### config.mk
export PLATFORM = asap7
export DESIGN_NAME = uart_rx_channel
export DESIGN_NICKNAME = d
export VERILOG_FILES = /design/src/rtl/uart_pkg.sv /design/src/rtl/uart_rx_fsm.sv /design/src/rtl/uart_rx_channel.sv
export SDC_FILE = /design/constraint.sdc
export NUM_CORES = 1
export LEC_CHECK = 0
export BUFFER_PORTS_ARGS = -buffer_cell BUFx2_ASAP7_75t_R
export CAP_MARGIN = 30
export CELL_PAD_IN_SITES_DETAIL_PLACEMENT = 1
export CELL_PAD_IN_SITES_GLOBAL_PLACEMENT = 1
export CORE_MARGIN = 1
export CORE_UTILIZATION = 50
export CORNER = TC
export CTS_BUF_LIST = BUFx8_ASAP7_75t_R
export DETAILED_ROUTE_END_ITERATION = 8
export PLACE_DENSITY = 0.82
export SLEW_MARGIN = 20
export SYNTH_ARGS = -nofsm -noshare
export SYNTH_HDL_FRONTEND = slang
export SYNTH_SLANG_ARGS = --single-unit
### constraint.sdc
# times in ps, capacitances in fF
create_clock -name clk -period 340 [get_ports clk]
set_input_delay 68 -clock clk [delete_from_list [all_inputs] [get_ports clk]]
set_output_delay 68 -clock clk [all_outputs]
set_load 10 [all_outputs]
### src/rtl/uart_pkg.sv
// Constants and state encoding shared by the UART receive and transmit halves.
package uart_pkg;

  localparam int N_BIT      = 8;
  localparam int OVERSAMPLE = 16;
  localparam int START_MID  = 7;

  typedef enum logic [1:0] {
    IDLE  = 2'd0,
    START = 2'd1,
    DATA  = 2'd2,
    STOP  = 2'd3
  } uart_state_e;

endpackage

### src/rtl/uart_rx_fsm.sv
// Serial-line synchroniser and 8N1 deframer running on the 16x oversampling tick.
module uart_rx_fsm
  import uart_pkg::*;
#(
  parameter int N_BIT   = 8,
  parameter int SB_TICK = 16
) (
  input  logic             clk,
  input  logic             rst,
  input  logic             s_tick_i,
  input  logic             rx_i,
  output logic [N_BIT-1:0] dout_o,
  output logic             rx_done_tick_o,
  output logic             frame_err_o
);

  localparam int SW = (SB_TICK > OVERSAMPLE) ? $clog2(SB_TICK) : $clog2(OVERSAMPLE);
  localparam int NW = (N_BIT > 1) ? $clog2(N_BIT) : 1;
  localparam logic [SW-1:0] S_MID       = SW'(START_MID);
  localparam logic [SW-1:0] S_LAST_DATA = SW'(OVERSAMPLE - 1);
  localparam logic [SW-1:0] S_LAST_STOP = SW'(SB_TICK - 1);
  localparam logic [NW-1:0] N_LAST      = NW'(N_BIT - 1);

  uart_state_e      state_q;
  logic             sync1_q;
  logic             sync2_q;
  logic [SW-1:0]    s_q;
  logic [NW-1:0]    n_q;
  logic [N_BIT-1:0] shreg_q;
  logic             done_q;
  logic             ferr_q;

  // Synchroniser, deframing state machine and registered done/error pulses.
  always_ff @(posedge clk) begin
    if (rst) begin
      sync1_q <= 1'b1;
      sync2_q <= 1'b1;
      state_q <= IDLE;
      s_q     <= '0;
      n_q     <= '0;
      shreg_q <= '0;
      done_q  <= 1'b0;
      ferr_q  <= 1'b0;
    end else begin
      sync1_q <= rx_i;
      sync2_q <= sync1_q;
      done_q  <= 1'b0;
      ferr_q  <= 1'b0;
      case (state_q)
        IDLE: begin
          if (!sync2_q) begin
            s_q     <= '0;
            state_q <= START;
          end
        end
        START: begin
          if (s_tick_i) begin
            if (s_q == S_MID) begin
              // A high line at mid start bit was only a glitch.
              if (!sync2_q) begin
                s_q     <= '0;
                n_q     <= '0;
                state_q <= DATA;
              end else begin
                state_q <= IDLE;
              end
            end else begin
              s_q <= s_q + 1'b1;
            end
          end
        end
        DATA: begin
          if (s_tick_i) begin
            if (s_q == S_LAST_DATA) begin
              s_q     <= '0;
              shreg_q <= {sync2_q, shreg_q[N_BIT-1:1]};
              if (n_q == N_LAST) begin
                state_q <= STOP;
              end else begin
                n_q <= n_q + 1'b1;
              end
            end else begin
              s_q <= s_q + 1'b1;
            end
          end
        end
        STOP: begin
          if (s_tick_i) begin
            if (s_q == S_LAST_STOP) begin
              state_q <= IDLE;
              if (sync2_q) begin
                done_q <= 1'b1;
              end else begin
                ferr_q <= 1'b1;
              end
            end else begin
              s_q <= s_q + 1'b1;
            end
          end
        end
        default: state_q <= IDLE;
      endcase
    end
  end

  assign dout_o         = shreg_q;
  assign rx_done_tick_o = done_q;
  assign frame_err_o    = ferr_q;

endmodule

### src/rtl/uart_rx_channel.sv
// UART receive channel: deframer feeding a first-word-fall-through FIFO with
// framing-error and overrun pulses.
module uart_rx_channel
  import uart_pkg::*;
#(
  parameter int N_BIT   = 8,
  parameter int SB_TICK = 16,
  parameter int ADDR_W  = 2
) (
  input  logic             clk,
  input  logic             rst,
  input  logic             S_tick,
  input  logic             rx,
  input  logic             rx_rd_en,
  output logic [N_BIT-1:0] rx_rd_data,
  output logic             rx_empty,
  output logic             rx_full,
  output logic             frame_err,
  output logic             overrun_err
);

  localparam int DEPTH = 1 << ADDR_W;
  localparam logic [ADDR_W:0] FULL_CNT = {1'b1, {ADDR_W{1'b0}}};

  logic [N_BIT-1:0]  dout_s;
  logic              rx_done_s;
  logic              push_s;
  logic              pop_s;
  logic              overrun_d;
  logic [ADDR_W:0]   count_d;
  logic              empty_d;
  logic              full_d;

  logic [N_BIT-1:0]  mem_q [DEPTH];
  logic [ADDR_W-1:0] wr_ptr_q;
  logic [ADDR_W-1:0] rd_ptr_q;
  logic [ADDR_W:0]   count_q;
  logic              empty_q;
  logic              full_q;
  logic              overrun_q;

  uart_rx_fsm #(
    .N_BIT  (N_BIT),
    .SB_TICK(SB_TICK)
  ) u_fsm (
    .clk           (clk),
    .rst           (rst),
    .s_tick_i      (S_tick),
    .rx_i          (rx),
    .dout_o        (dout_s),
    .rx_done_tick_o(rx_done_s),
    .frame_err_o   (frame_err)
  );

  // Push/pop arbitration: a full FIFO still accepts a byte when the same clk pops.
  always_comb begin
    pop_s     = rx_rd_en && !empty_q;
    push_s    = rx_done_s && (!full_q || rx_rd_en);
    overrun_d = rx_done_s && full_q && !rx_rd_en;
    case ({push_s, pop_s})
      2'b10:   count_d = count_q + 1'b1;
      2'b01:   count_d = count_q - 1'b1;
      default: count_d = count_q;
    endcase
    empty_d = (count_d == '0);
    full_d  = (count_d == FULL_CNT);
  end

  // FIFO pointers, occupancy flags and overrun pulse.
  always_ff @(posedge clk) begin
    if (rst) begin
      wr_ptr_q  <= '0;
      rd_ptr_q  <= '0;
      count_q   <= '0;
      empty_q   <= 1'b1;
      full_q    <= 1'b0;
      overrun_q <= 1'b0;
    end else begin
      if (push_s) begin
        wr_ptr_q <= wr_ptr_q + 1'b1;
      end
      if (pop_s) begin
        rd_ptr_q <= rd_ptr_q + 1'b1;
      end
      count_q   <= count_d;
      empty_q   <= empty_d;
      full_q    <= full_d;
      overrun_q <= overrun_d;
    end
  end

  // Storage array; contents are don't-care until written.
  always_ff @(posedge clk) begin
    if (push_s) begin
      mem_q[wr_ptr_q] <= dout_s;
    end
  end

  assign rx_rd_data  = mem_q[rd_ptr_q];
  assign rx_empty    = empty_q;
  assign rx_full     = full_q;
  assign overrun_err = overrun_q;

endmodule

==> impl_metrics.ini, run 1 <==
[outcome]
outcome = finished clean

[clocking]
clk_pin_slew_ps = 14
cts_max_level = 3
cts_setup_buffers = 0
hold_buffers = 0
root_buffer = BUFx8
clk_latency_ps = 52
post_cts_resized = 0
cts_tree = built
cts_buffers = 9
cts.sinks = 65
cts_buffer_depth = 2

[drt]
viasPerCell = 6.56
routed_wirelength_um = 741
drt_iter0_drc = 55
vias = 2941
dr.pass1.iters = 3
final_antenna_net_count = 0
routedWlPerCell_um = 1.65
m2_length_um = 322
wl_m3_um = 362
m4_length_um = 37
drc_errors = 0

[layout]
area_delta_synth_final_pct = 8.90
diodes = 0
multi_input_area_um2 = 22.6
fin_nets = 380
fillCellCount = 637
drive_gt1_frac = 0.296
layout.cells.most_common = DFFHQNx1
mostFrequentLayoutCells = DFFHQNx1 (65), NAND2x1 (55), INVx1 (48)
layout.area.seq_um2 = 19.0

[floorplanning]
die_w_um = 11.6
dieArea_um2 = 134
initial_core_util = 0.509
core_region_area_um2 = 90.3
die_h_um = 11.6
floorplan.rows = 35
pin_count = 17

[timing]
fmax_mhz = 3050
worstMarginPinSlew_ps = 149
period_share = 0.963
setup_viol = 0
drv_slew = 0
rsz0062_at_grt = false
hold_ws_ps = 38.6
tns_ps = 0
finalHoldViolations = 0
fin_crit_ps = 327
setup_slack_ps = 12.5
finClkSkew_ps = 2.48
slew_headroom = 0.535

[power_and_ir_drop]
vdd_drop_max_uv = 2870
cellPowerDensity_nw_per_um2 = 11500
power_mw = 0.574
power_leakage_nw = 45.5

[global_route]
grt_use_total = 0.0717
grt_max_degree = 33
grt_remaining_overflow = 0
grt_pass1_wl_um = 1270
grt_pass1_vias = 2885

[logic_synthesis]
yosysSeqAreaShare = 0.412
postSynthNetCount = 369
ys_async_sr_fraction = 0
syn_area_um2 = 46.0
ys_types = 31
yosysWarnings = 1
ys.flop_type = DFFHQNx1
avgSynthCellArea_um2 = 0.127
ys_ff_latch = 65
syn_inst = 363

[worst_setup_path]
cp_slowest_stage_delay_ps = 54
worstPathArrival_ps = 259
crit_chain = BUFx6f -> NAND2x1 -> OA211x2 -> AO21x1 -> BUFx2
cp_max_fo = 32
worstPathRequired_ps = 272
critical_path.slowest_cell = DFFHQNx1
critPathKind = flip-flop to primary output
cp-start-kind = flip-flop
worst_setup_path_end_kind = primary output

[placement]
routabilityCongestion = 0.515
place_ws_ps = 54.7
hpwl_um = 503
port_buffers = 16

[worst_hold_path]
hold_path.class = input pin to flip-flop

[job]
max-cap-violations = 0
-- path summary, 6_finish.rpt --
kind                             startpoint                            to  cells past startpoint  slack (ps)
setup reg to reg  u_fsm.s_q[0]$_SDFFE_PP0P_  u_fsm.dout_o[2]$_SDFFE_PP0P_                      5          55
hold reg to reg    u_fsm.sync1_q$_SDFF_PP1_      u_fsm.sync2_q$_SDFF_PP1_                      1          46
hold / removal                           rx      u_fsm.sync1_q$_SDFF_PP1_                      2          39
setup / recovery                  flip-flop                 rx_rd_data[7]                      5          13
-- layer usage --
| metal | part of all wire | GRT usage |
|---|---|---|
| M4 | 0.050 | 0.0195 |
| M2 | 0.43 | 0.163 |
| M6 | 0 | 0 |
| M7 | 0 | 0 |
| M3 | 0.49 | 0.142 |
| M5 | 0.024 | 0.0260 |
-- registers in the layout, summed over array words and instances, names as in the netlist, 2 cells and up, named ones only --
signal	cells
u_fsm.state_q	2
rd_ptr_q	2
u_fsm.dout_o	8
count_q	3
wr_ptr_q	2
mem_q	32
u_fsm.s_q	4
u_fsm.n_q	3
-- synthesized netlist by cell type (2+ instances only) --
| cell | number | share of area |
|---|---|---|
| AND4x1 | 3 | 0.0067 |
| AO221x1 | 2 | 0.0063 |
| OR4x2 | 2 | 0.0051 |
| BUFx2 | 22 | 0.035 |
| NAND2x1 | 55 | 0.10 |
| OR3x1 | 8 | 0.015 |
| OR4x1 | 7 | 0.016 |
| DFFHQNx1 | 65 | 0.41 |
| AOI21x1 | 2 | 0.0051 |
| AND3x1 | 9 | 0.017 |
| INVx1 | 47 | 0.045 |
| AO21x1 | 27 | 0.051 |
| OR2x2 | 6 | 0.011 |
| BUFx6f | 3 | 0.0095 |
| OR5x1 | 5 | 0.013 |
| AO32x1 | 3 | 0.0076 |
| NOR3x1 | 4 | 0.014 |
| AND2x2 | 6 | 0.011 |
| OA211x2 | 21 | 0.053 |
| NOR2x1 | 16 | 0.030 |
| OAI21x1 | 9 | 0.023 |
| OA21x2 | 32 | 0.071 |
-- kinds of logic (layout without fill, tap and decap cells) --
family                     after synthesis  after routing  share of synthesized area
and+or+nand+nor                        121            121                      0.244
AOI/OAI and AO/OA                      100            100                      0.235
buffers and inverters                   74             89                     0.0973
DFF                                     65             65                      0.412
xor gates and xnor gates                 2              2                    0.00697
adders and majority gates                1              1                    0.00444
-- where the power goes --
group          switching (mW)  internal [mW]
Combinational          0.0679         0.0476
Sequential             0.0120          0.244
Clock                  0.0809          0.122
Total                   0.161          0.413
-- final cells by class --
type / instances / area share
Inverter: 47 / 0.0410
Sequential cell: 65 / 0.378
Tap cell: 70 / 0.0407
Timing Repair Buffer: 27 / 0.0436
Multi-Input combinational cell: 224 / 0.451
Clock buffer: 12 / 0.0419
Clock inverter: 3 / 0.00378
-- critical path: cells and delay by family (launching register included) --
kind | cells | cell delay [ps]
flops | 1 | 54
simple gates | 1 | 13
compound gates | 2 | 60
buf+inv | 2 | 69
-- per-stage QoR --
stage                     instance area [um2]  utilization  cells
after floorplan                          46.0            -    363
after global placement                   47.8        0.529    433
after detailed placement                 47.8        0.529    433
after CTS                                50.1        0.555    448
after global routing                     50.1        0.555    448
final                                    50.1        0.555    448
No activity file was read; power rests on OpenSTA's default activity.
==> inputs of run 2 (changes only) <==
--- a/config.mk
+++ b/config.mk
@@ -5,7 +5,7 @@
 export SDC_FILE = /design/constraint.sdc
 export NUM_CORES = 1
 export LEC_CHECK = 0
-export BUFFER_PORTS_ARGS = -buffer_cell BUFx2_ASAP7_75t_R
+export BUFFER_PORTS_ARGS = -buffer_cell BUFx4_ASAP7_75t_R
 export CAP_MARGIN = 30
 export CELL_PAD_IN_SITES_DETAIL_PLACEMENT = 1
 export CELL_PAD_IN_SITES_GLOBAL_PLACEMENT = 1
==> constraint.sdc (replaced) <==
# times in ps, capacitances in fF
create_clock -name clk -period 340 [get_ports clk]
set_input_delay 68 -clock clk [delete_from_list [all_inputs] [get_ports clk]]
set_output_delay 68 -clock clk [all_outputs]
set_load 5 [all_outputs]
==> run 2 against run 1 <==
Net effect:
- maximum frequency up 3.0%
- register-to-register slack worse by 5 ps
- final cell count up 0.67%
- clock power down 5%
- sequential share of layout area down 0.41 points
- sequential power about the same
- routed wire length up 4.5%
- core utilization up 0.61 points
- final area up 1.1%
- first-iteration DRC count up 35%
==> impl_metrics.ini, run 2 (synthesized netlist as in run 1, its figures left out) <==
[outcome]
outcome = finished clean

[layout]
fin_nets = 382
stdcell_count = 451
top_register = mem_q
area_delta_synth_final_pct = 10.1
largest_reg_flops = 32
fillCellCount = 649
diodes = 0
drive_gt1_frac = 0.304
mostFrequentLayoutCells = DFFHQNx1 (65), NAND2x1 (55), INVx1 (47)
layout.cells.most_common = DFFHQNx1

[clocking]
hold_buffers = 0
cts.sinks = 65
post_cts_resized = 0
cts_buffer_depth = 2
cts_max_level = 3
cts_tree = built
root_buffer = BUFx8
clk_latency_ps = 53
clk_pin_slew_ps = 15
cts_setup_buffers = 0
cts_buffers = 9

[timing]
setup_viol = 0
finalHoldViolations = 0
tns_ps = 0
slew_headroom = 0.522
period_share = 0.935
fin_crit_ps = 318
setup_slack_ps = 22.1
drv_slew = 0
worstMarginPinSlew_ps = 153
finClkSkew_ps = 2.85
rsz0062_at_grt = false
fmax_mhz = 3150

[worst_setup_path]
worst_setup_path_end_kind = primary output
cp-start-kind = flip-flop
worstPathArrival_ps = 250
critPathKind = flip-flop to primary output
cp_max_fo = 32
worstPathRequired_ps = 272

[floorplanning]
pin_count = 17
core_region_area_um2 = 90.3
floorplan.rows = 35
dieArea_um2 = 134
initial_core_util = 0.509
die_h_um = 11.6
die_w_um = 11.6

[drt]
drc_errors = 0
final_antenna_net_count = 0
viasPerCell = 6.63
vias = 2991
dr.pass1.iters = 4
drt_iter0_drc = 74
routedWlPerCell_um = 1.72
routed_wirelength_um = 774

[placement]
dp.cells = 435
place_ws_ps = 46.6
routabilityCongestion = 0.520
hpwl_um = 530
port_buffers = 16

[job]
max-cap-violations = 0

[global_route]
grt_pass1_wl_um = 1330
grt_remaining_overflow = 0
grt_use_total = 0.0750
grt_pass1_vias = 2945
grt_max_degree = 33

[worst_hold_path]
hold_path.class = input pin to flip-flop

[power_and_ir_drop]
vdd_drop_max_uv = 3270
cellPowerDensity_nw_per_um2 = 10900
power_mw = 0.554
power_leakage_nw = 46.8
[run 2: cell types whose count changed in the layout (fill, tap and decap cells not counted), sizes merged]
cell	change
INV	+3
[run 2: metal layers]
metal  vias to the layer above  global-route usage  wire length [um]
M1                        1238                   -                 -
M2                        1644               0.165               317
M3                          93               0.159               405
M4                          16              0.0183                38
M5                           0              0.0217                12
M6                           0                   0                 0
M7                           -                   0                 0
[run 2: final timing paths]
check / startpoint / to / slack, ps / cells after the start
worst max register to register: u_fsm.s_q[3]$_SDFFE_PP0P_ / u_fsm.dout_o[3]$_SDFFE_PP0P_ / 50 / 4
worst min-delay path: rx / u_fsm.sync1_q$_SDFF_PP1_ / 46 / 2
worst min register to register: u_fsm.sync1_q$_SDFF_PP1_ / u_fsm.sync2_q$_SDFF_PP1_ / 47 / 1
worst max-delay path: flip-flop / rx_rd_data[7] / 22 / 5
[run 2: critical path, stage by stage, from the launching register on]
cell and delay [ps]:
DFFHQNx1 55, BUFx6f 37, NAND2x1 12, OA211x2 36, AO21x1 24, BUFx4 31
[run 2: metrics by stage]
stage | cell area, um2 | hold WS, ps | util
6_report | 50.7 | 45.7 | 0.561
5_1_grt | 50.7 | 43.8 | 0.561
4_1_cts | 50.7 | 45.6 | 0.561
3_5_place_dp | 48.5 | 46.3 | 0.537
3_3_place_gp | 48.5 | 46.0 | 0.537
2_1_floorplan | 46.0 | 45.7 | -
[run 2: cell type report]
class / count / area [um2] / share of cell area
Multi-Input combinational cell: 224 / 22.6 / 0.446
Sequential cell: 65 / 19.0 / 0.374
Clock inverter: 6 / 0.394 / 0.00777
Inverter: 47 / 2.06 / 0.0406
Clock buffer: 10 / 1.75 / 0.0345
Tap cell: 70 / 2.04 / 0.0403
Timing Repair Buffer: 29 / 2.89 / 0.0570
[run 2: report_power, final]
part           total [mW]  internal, mW  switching [mW]
Combinational       0.106        0.0533          0.0526
Clock               0.192         0.105          0.0869
Sequential          0.256         0.244          0.0120
==> inputs of run 3 (changes only) <==
--- a/config.mk
+++ b/config.mk
@@ -5,6 +5,7 @@
 export SDC_FILE = /design/constraint.sdc
 export NUM_CORES = 1
 export LEC_CHECK = 0
+export ABC_AREA = 1
 export BUFFER_PORTS_ARGS = -buffer_cell BUFx4_ASAP7_75t_R
 export CAP_MARGIN = 30
 export CELL_PAD_IN_SITES_DETAIL_PLACEMENT = 1
@@ -15,6 +16,7 @@
 export CTS_BUF_LIST = BUFx8_ASAP7_75t_R
 export DETAILED_ROUTE_END_ITERATION = 8
 export PLACE_DENSITY = 0.82
+export SETUP_SLACK_MARGIN = 10.0
 export SLEW_MARGIN = 20
 export SYNTH_ARGS = -nofsm -noshare
 export SYNTH_HDL_FRONTEND = slang
==> run 3 against run 2 <==
Net effect:
- synthesized cell count increased by 2.5%
- total power decreased by 18%
- area after synthesis increased by 3.7%
- largest power group unchanged
- core utilization increased by 0.76 points
- critical endpoint is now rx_rd_data[4]
==> impl_metrics.ini, run 3 <==
[clocking]
clk_latency_ps = 53
hold_buffers = 0
clk_pin_slew_ps = 17
cts_buffer_depth = 2
cts_buffers = 9
cts_max_level = 3
cts_tree = built
root_buffer = BUFx8
cts.sinks = 65

[worst_setup_path]
crit_chain = BUFx3 -> AO21x1 -> AO21x1 -> NAND2x1 -> BUFx4
r2r-start = u_fsm.state_q[1]$_SDFFE_PP0P_
critPathKind = flip-flop to primary output
worst_setup_path_end_kind = primary output
worstPathRequired_ps = 272
worstPathArrival_ps = 246
critPathTopFamily = buffers and inverters
critical_path.slowest_cell = DFFHQNx1
crit_top_cell = AO21x1
cp-start-kind = flip-flop
cp_max_fo = 16
cp_slowest_stage_delay_ps = 57
cp.buffers_inverters = 2

[floorplanning]
floorplan.rows = 35
core_region_area_um2 = 91.9
dieArea_um2 = 139
pin_count = 17
die_w_um = 11.8
die_h_um = 11.8
initial_core_util = 0.520

[timing]
rsz0062_at_grt = false
finalHoldViolations = 0
hold_ws_ps = 41.7
drv_slew = 0
finClkSkew_ps = 3.13
slew_headroom = 0.527
fin_crit_ps = 314
worstMarginPinSlew_ps = 151
period_share = 0.924
fmax_mhz = 3180
setup_viol = 0
tns_ps = 0

[logic_synthesis]
yosysSeqAreaShare = 0.397
ys_ff_latch = 65
syn_inst = 372
ys.flop_type = DFFHQNx1
yosysWarnings = 1
avgSynthCellArea_um2 = 0.128
yosys-top-cells-area = DFFHQNx1 (40%), NAND2x1 (11%), OA21x2 (8.6%)
syn_area_um2 = 47.7
ys_types = 27
synth_common_cells = DFFHQNx1 (65), NAND2x1 (59), OA21x2 (40)
ys_async_sr_fraction = 0
synth_most_common_cell = DFFHQNx1
synth_area_leader_cell = DFFHQNx1
synth_top_area_share = 0.397
postSynthNetCount = 378

[drt]
routed_wirelength_um = 766
dr.pass1.iters = 3
viasPerCell = 6.42
final_antenna_net_count = 0
drt_iter0_drc = 73
routedWlPerCell_um = 1.67
vias = 2947
drc_errors = 0

[global_route]
grt_pass1_vias = 2905
grt_use_total = 0.0740
grt_max_degree = 18
grt_remaining_overflow = 0
grt_pass1_wl_um = 1340

[power_and_ir_drop]
power_leakage_nw = 52.6
cellPowerDensity_nw_per_um2 = 8660
vdd_drop_max_uv = 2570

[outcome]
outcome = finished clean

[placement]
routabilityCongestion = 0.507
dpl_cell_area_um2 = 49.8
hpwl_um = 548
port_buffers = 16

[layout]
layout.area.seq_um2 = 19.0
fillCellCount = 645
top_register = mem_q
area_delta_synth_final_pct = 9.41
multi_input_area_um2 = 24.6
fin_nets = 390
mostFrequentLayoutCells = DFFHQNx1 (65), NAND2x1 (59), OA21x2 (40)
design_area_um2 = 52.2
diodes = 0
drive_gt1_frac = 0.244
largest_reg_flops = 32
layout.cells.most_common = DFFHQNx1

[worst_hold_path]
hold_start = rst
hold_path.class = input pin to flip-flop

[job]
max-cap-violations = 0
run 3: cell count changes in the layout (fill, tap and decap cells not counted), sizes merged, moves of 6 or more:
cell   before  now
NOR2       16   22
OA21       32   40
NAND2      55   61
AO21       27   36
NAND3       0    9
OR4         9    0
BUF        39   31
OA211      21    0
AOI21       2   23
OAI21       9   29
run 3: routing by layer:
layer,track usage,vias up,routed length (um)
M1,-,1231,-
M2,0.166,1619,323
M3,0.151,77,382
M4,0.0184,20,42
M5,0.0248,0,19
M6,0,0,0
M7,0,-,0
run 3: metrics by stage:
stage | worst slack (ps) | instances | utilization | total power [mW]
global route | 18.1 | 459 | 0.569 | 0.463
global placement | 33.4 | 443 | 0.542 | 0.260
CTS | 26.1 | 459 | 0.569 | 0.455
floorplan | 66.5 | 372 | - | 0.258
detailed placement | 25.9 | 443 | 0.542 | 0.260
finish | 25.9 | 459 | 0.569 | 0.452
run 3: path summary, 6_finish.rpt:
| path | slack [ps] | depth (start not counted) | to |
|---|---|---|---|
| max reg2reg | 61 | 7 | u_fsm.n_q[1]$_SDFFE_PP0P_ |
| min | 42 | 2 | u_fsm.n_q[0]$_SDFFE_PP0P_ |
| min reg2reg | 44 | 1 | u_fsm.sync2_q$_SDFF_PP1_ |
| max | 26 | 5 | rx_rd_data[4] |
run 3: layout make-up:
class,count,share of cell area
multi-input combinational,242,0.471
sequential,65,0.363
timing repair buffer,22,0.0413
tap,70,0.0391
inverter,44,0.0388
clock buffer,9,0.0302
clock inverter,7,0.0168
run 3: cells by family after synthesis:
logic type               share of synthesized area
flip-flops                                   0.397
AND/OR/NAND/NOR                              0.226
AO/OA/AOI/OAI                                0.279
adder cells (fa/ha/maj)                    0.00428
buffers and inverters                       0.0877
XOR/XNOR                                   0.00672
run 3: where the power goes:
part / leakage [nW] / total (mW) / switching (mW) / internal [mW]
Combinational: 35.7 / 0.0215 / 0.0144 / 0.00704
Clock: 2.94 / 0.200 / 0.0985 / 0.102
Sequential: 14.0 / 0.231 / 0.00304 / 0.228
Total: 52.6 / 0.452 / 0.116 / 0.336
run 3: repair_timing:
item,in CTS,in global routing
endpoints found under the setup margin,7,0
resized for setup,1,0
setup buffers,0,0
